## config.mk

```make
export PLATFORM = asap7
export DESIGN_NAME = zeroskip_pipe
export DESIGN_NICKNAME = d
export VERILOG_FILES = /design/src/rtl/zeroskip_pipe.sv
export SDC_FILE = /design/constraint.sdc
export NUM_CORES = 2
export LEC_CHECK = 0
export ABC_AREA = 1
export BUFFER_PORTS_ARGS = -buffer_cell BUFx2_ASAP7_75t_R
export CAP_MARGIN = 20
export CORE_MARGIN = 1
export CORE_UTILIZATION = 63
export CORNER = TC
export CTS_CLUSTER_DIAMETER = 8
export DETAILED_ROUTE_END_ITERATION = 7
export PLACE_DENSITY = 0.85
export REMOVE_ABC_BUFFERS = 1
export SLEW_MARGIN = 30
export SYNTH_ARGS = -nofsm -noshare
export SYNTH_HDL_FRONTEND = slang
export SYNTH_SLANG_ARGS = --single-unit
```

## constraint.sdc

```tcl
# times in ps, capacitances in fF
create_clock -name clk -period 1430 [get_ports clk]
set_input_delay 0 -clock clk [delete_from_list [all_inputs] [get_ports clk]]
set_output_delay 0 -clock clk [all_outputs]
set_load 0.5 [all_outputs]
```

## src/rtl/zeroskip_pipe.sv

```systemverilog
// Two-stage elastic zero-skip compactor: S1 captures a group plus its prefix counts,
// S2 scatters the kept activations into ascending slots and tracks overflow.
module zeroskip_pipe #(
  parameter int GROUP_SIZE   = 32,
  parameter int GROUP_NZ_MAX = 16,
  parameter int DATA_W       = 8,
  parameter int IDX_W        = $clog2(GROUP_SIZE),
  parameter int CNT_W        = $clog2(GROUP_NZ_MAX + 1)
) (
  input  logic                                     clk,
  input  logic                                     rst_n,
  input  logic                                     mode,
  input  logic                                     in_valid,
  output logic                                     in_ready,
  input  logic [GROUP_SIZE-1:0]                    znz_din,
  input  logic [GROUP_SIZE-1:0][DATA_W-1:0]        act_din,
  output logic                                     out_valid,
  input  logic                                     out_ready,
  output logic [GROUP_NZ_MAX-1:0][DATA_W-1:0]      act_enc_dout,
  output logic [GROUP_NZ_MAX-1:0][IDX_W-1:0]       idx_enc_dout,
  output logic [CNT_W-1:0]                         nz_cnt,
  output logic                                     ovf,
  input  logic                                     ovf_cnt_clr,
  output logic [15:0]                              ovf_cnt
);

  localparam int SLOT_W = $clog2(GROUP_NZ_MAX);
  localparam int PC_W   = IDX_W + 1;
  typedef logic [PC_W-1:0] pc_t;

  function automatic logic [15:0] sat_inc(input logic [15:0] v);
    return (v == 16'hFFFF) ? v : v + 16'd1;
  endfunction

  function automatic pc_t clip_cnt(input pc_t v, input pc_t lim);
    return (v > lim) ? lim : v;
  endfunction

  logic                                 vld_p1_q, vld_p1_d, vld_p2_q, vld_p2_d;
  logic                                 mode_p1_q, mode_p1_d;
  logic [GROUP_SIZE-1:0]                mask_p1_q, mask_p1_d;
  logic [GROUP_SIZE-1:0][DATA_W-1:0]    act_p1_q, act_p1_d;
  logic [GROUP_SIZE-1:0][IDX_W-1:0]     pos_p1_q, pos_p1_d, pos_new;
  logic [GROUP_NZ_MAX-1:0][DATA_W-1:0]  act_enc_q, act_enc_d, act_cmp;
  logic [GROUP_NZ_MAX-1:0][IDX_W-1:0]   idx_enc_q, idx_enc_d, idx_cmp;
  logic [CNT_W-1:0]                     nz_cnt_q, nz_cnt_d;
  logic                                 ovf_q, ovf_d;
  logic [15:0]                          ovf_cnt_q, ovf_cnt_d;
  logic                                 s1_load, s2_load, ovf_xfer;
  pc_t                                  run_c, lim, popcnt;

  assign s2_load  = vld_p1_q & (~vld_p2_q | out_ready);
  assign in_ready = ~vld_p1_q | s2_load;
  assign s1_load  = in_valid & in_ready;
  assign ovf_xfer = vld_p2_q & out_ready & ovf_q;

  // Stage 1: capture the group and the number of kept entries below each position
  always_comb begin
    run_c = '0;
    pos_new = '0;
    for (int i = 0; i < GROUP_SIZE; i++) begin
      pos_new[i] = run_c[IDX_W-1:0];
      run_c      = run_c + pc_t'(znz_din[i]);
    end
    vld_p1_d  = s1_load ? 1'b1 : (s2_load ? 1'b0 : vld_p1_q);
    mode_p1_d = s1_load ? mode    : mode_p1_q;
    mask_p1_d = s1_load ? znz_din : mask_p1_q;
    act_p1_d  = s1_load ? act_din : act_p1_q;
    pos_p1_d  = s1_load ? pos_new : pos_p1_q;
  end

  // Stage 2: scatter kept entries to their prefix slot, clip at the mode limit
  always_comb begin
    lim     = mode_p1_q ? pc_t'(GROUP_NZ_MAX / 2) : pc_t'(GROUP_NZ_MAX);
    popcnt  = pc_t'(pos_p1_q[GROUP_SIZE-1]) + pc_t'(mask_p1_q[GROUP_SIZE-1]);
    act_cmp = '0;
    idx_cmp = '0;
    for (int i = 0; i < GROUP_SIZE; i++) begin
      if (mask_p1_q[i] && (pc_t'(pos_p1_q[i]) < lim)) begin
        act_cmp[pos_p1_q[i][SLOT_W-1:0]] = act_p1_q[i];
        idx_cmp[pos_p1_q[i][SLOT_W-1:0]] = IDX_W'(i);
      end
    end
    vld_p2_d  = s2_load ? 1'b1 : (out_ready ? 1'b0 : vld_p2_q);
    act_enc_d = s2_load ? act_cmp : act_enc_q;
    idx_enc_d = s2_load ? idx_cmp : idx_enc_q;
    nz_cnt_d  = s2_load ? CNT_W'(clip_cnt(popcnt, lim)) : nz_cnt_q;
    ovf_d     = s2_load ? (popcnt > lim) : ovf_q;
    ovf_cnt_d = ovf_cnt_clr ? 16'd0 : (ovf_xfer ? sat_inc(ovf_cnt_q) : ovf_cnt_q);
  end

  always_ff @(posedge clk or negedge rst_n) begin
    if (!rst_n) begin
      vld_p1_q  <= 1'b0;
      vld_p2_q  <= 1'b0;
      act_enc_q <= '0;
      idx_enc_q <= '0;
      nz_cnt_q  <= '0;
      ovf_q     <= 1'b0;
      ovf_cnt_q <= '0;
    end else begin
      vld_p1_q  <= vld_p1_d;
      vld_p2_q  <= vld_p2_d;
      act_enc_q <= act_enc_d;
      idx_enc_q <= idx_enc_d;
      nz_cnt_q  <= nz_cnt_d;
      ovf_q     <= ovf_d;
      ovf_cnt_q <= ovf_cnt_d;
    end
  end

  // S1 payload is qualified by vld_p1_q, so it needs no reset
  always_ff @(posedge clk) begin
    mode_p1_q <= mode_p1_d;
    mask_p1_q <= mask_p1_d;
    act_p1_q  <= act_p1_d;
    pos_p1_q  <= pos_p1_d;
  end

  assign out_valid    = vld_p2_q;
  assign act_enc_dout = act_enc_q;
  assign idx_enc_dout = idx_enc_q;
  assign nz_cnt       = nz_cnt_q;
  assign ovf          = ovf_q;
  assign ovf_cnt      = ovf_cnt_q;

endmodule

```

==> flow_metrics.tcl <==
set metrics [dict create \
    gp_congestion 0.739 \
    register_area_um2 210 \
    ys_seq_elements 649 \
    vias 114638 \
    cts.sinks 649 \
    path_class "in -> reg" \
    finalCritPeriodShare_pct 94.7 \
    ys_warn_count 1 \
    rsz0062_at_grt "no" \
    ctsLongestPathBuffers 3 \
    core-area_um2 1620 \
    antennaDiodeCount 0 \
    netlist_area_um2 1020 \
    synth_cells 9137 \
    final.setup.worst_slack_ps 75.4 \
    hold_violations 4 \
    worstPathArrival_ps 1453 \
    drt_iter0_drc 6268 \
    status "finished with violations" \
    vdd_drop_max_v 0.00231 \
    reg2reg_depth 18 \
    cts.clk_slew.worst_paths_ps 33 \
    overflow 0 \
    syn_to_final_growth_pct 17.0 \
    root_buffer "BUFx8" \
    timing.fmax_ghz 0.738 \
    violations "negative hold slack" \
    dp_cells 9519 \
    fp-row-count 149 \
    grt_start_max_net_pins 122 \
    routed_wl_um 41600 \
    worst_slew_pin_slew_ps 256 \
    relSlewSlack_pct 20.1 \
    dp_slack_ps 34.3 \
    h-tree-depth 2 \
    worstPathRequired_ps 1528 \
    synth_seq_area_share_pct 20.4 \
    setup-violations-final 0 \
    dp_hpwl_um 27500 \
    fillers 6834 \
    die_area_um2 1790 \
    cpMostUsedCell "NOR2x1" \
    tritoncts "built" \
    synth_common_cells "OA21x2 (1378), AO21x1 (1291), AO221x1 (1191)" \
    fp.dieW_um 42.3 \
    p_per_area_nw_per_um2 3510 \
    grt_pass1_wl_um 57700 \
    whs_ps -4.61 \
    hold_path.class "in -> reg" \
    synthTopCellsByArea "AO221x1 (17%), OA21x2 (14%), DFFHQNx1 (12%)" \
    async_flop_share_pct 35.7 \
    utilization_pct 74.0 \
    crit_buf_inv 11 \
    clock-skew-final_ps 20.5 \
    wl_per_cell_um 3.61 \
    multi_input_area_um2 707 \
    track_usage_pct 25.8 \
    cap_violations 0 \
    cts_buffers 52 \
    io_pins 526 \
    synth.most_common_cell "OA21x2" \
    p_leak_uw 1.13 \
    final_cells 11507 \
    crit_slowest_cell "FAx1" \
    startpoint_type "input pin" \
    synth_top_area_cell "AO221x1" \
    period_minus_slack_ps 1355 \
    port_buffers 525 \
    initial_core_util_pct 63.2 \
    avgSynthCellArea_um2 0.112 \
    viasPerCell 9.96 \
    antenna_left 0 \
    hold_depth 8 \
    ys_types 38 \
    tns_ps 0 \
    drive_gt1_share_pct 38.0 \
    drcViolationCount 0 \
    fin_nets 11386 \
    cpPeakStageDelay_ps 95 \
    worstSetupPathDepth 51 \
    synthFlopType "DFFHQNx1" \
    yosys.area.top_type_share_pct 16.9 \
    end_kind "flop" \
    die_y_um 42.3 \
    clk_latency_ps 125 \
    grt_pass1_vias 96709 \
    firstDrtPassIters 8 \
    cp_max_fo 6 \
    crit_family "simple AND/OR/NAND/NOR gates" \
    slew_viol_final 0 \
]
-- flip-flops by register name (all words and copies together) (netlist names) --
register and flops:
ovf 1, mask_p1_q 32, ovf_cnt 16, act_enc_dout 128, act_p1_q 256, mode_p1_q 1
pos_p1_q 128, nz_cnt 5, out_valid 1, vld_p1_q 1, idx_enc_dout 80
-- layer usage --
metal | vias up | global-route usage, % | routed length [um]
M5 | 417 | 18.5 | 5470
M7 | - | 1.62 | 354
M2 | 54451 | 46.8 | 8670
M4 | 5075 | 7.71 | 7580
M3 | 17209 | 52.9 | 19200
M1 | 37358 | - | -
M6 | 128 | 0.298 | 262
-- through the flow --
| stage | total power (uW) | cell area, um2 |
|---|---|---|
| after floorplan | 2970 | 978 |
| after CTS | 4050 | 1200 |
| after global routing | 4260 | 1200 |
| after global placement | 3340 | 1030 |
| final | 4220 | 1200 |
| after detailed placement | 3390 | 1030 |
-- worst paths after layout --
check                         startpoint          endpoint  slack (ps)
min reg2reg                pos_p1_q[119]     pos_p1_q[119]          52
min in group asynchronous          rst_n        ovf_cnt[5]           1
max in group asynchronous          rst_n         nz_cnt[3]        1102
max reg2reg                    mode_p1_q  act_enc_dout[93]         615
min                         act_din[130]     act_p1_q[130]          -5
max                           znz_din[0]     pos_p1_q[153]          75
-- timing repair --
action / 4_1_cts / 5_1_grt
setup endpoints to repair: 0 / 5
endpoints found under the hold margin: 515 / 0
setup buffers: 0 / 2
hold buffers: 1880 / 0
-- layout by cell type, fill, tap and decap left out, types with 8 or more instances in the layout --
cell type / n
BUFx2: 2403
NAND3x1: 17
DFFHQNx1: 417
OR4x1: 8
NOR2x1: 708
NOR2x2: 13
AOI221x1: 69
TIEHIx1: 232
NAND3x2: 13
OAI21x1: 202
DFFASRHQNx1: 232
AND2x2: 150
NAND2x1: 259
OA21x2: 1378
OA211x2: 66
AO221x1: 1191
INVx1: 1168
BUFx16f: 52
AO32x1: 8
AND3x1: 505
AND4x1: 13
AO21x1: 1290
OR3x1: 70
AO22x1: 20
NAND2x2: 13
XOR2x2: 26
AOI22x1: 170
BUFx3: 32
OAI22x1: 42
AOI21x1: 276
-- kinds of logic after synthesis --
| kind of cell | count (synthesis) | synth area share [%] |
|---|---|---|
| compound gates | 4718 | 52.7 |
| buf+inv | 1961 | 10.6 |
| xor+xnor | 31 | 0.487 |
| flops | 649 | 20.4 |
| fa+ha+maj | 2 | 0.0398 |
| other cells | 1 | 0.00427 |
| simple gates | 1775 | 15.7 |
-- power breakdown --
group	switching, uW	internal [uW]	leakage, uW	total, uW
Sequential	285	763	0.136	1050
Combinational	1360	1210	0.954	2580
Clock	293	298	0.0378	591
Total	1940	2280	1.13	4220
-- tightest hold or removal path: stages --
cell and delay, ps:
BUFx2 15, BUFx2 17, BUFx2 17, BUFx2 17, BUFx2 17, BUFx2 18
AO21x1 20, BUFx2 18
-- layout make-up --
class                      count  area share [%]
clock buffer                  59            1.49
clock inverter                39           0.853
inverter                    1177            4.31
multi-input combinational   6526            58.9
sequential                   649            17.5
tap                          373           0.907
tie                          232           0.846
timing repair buffer        2452            15.2
(Power assumes the default switching activity.)
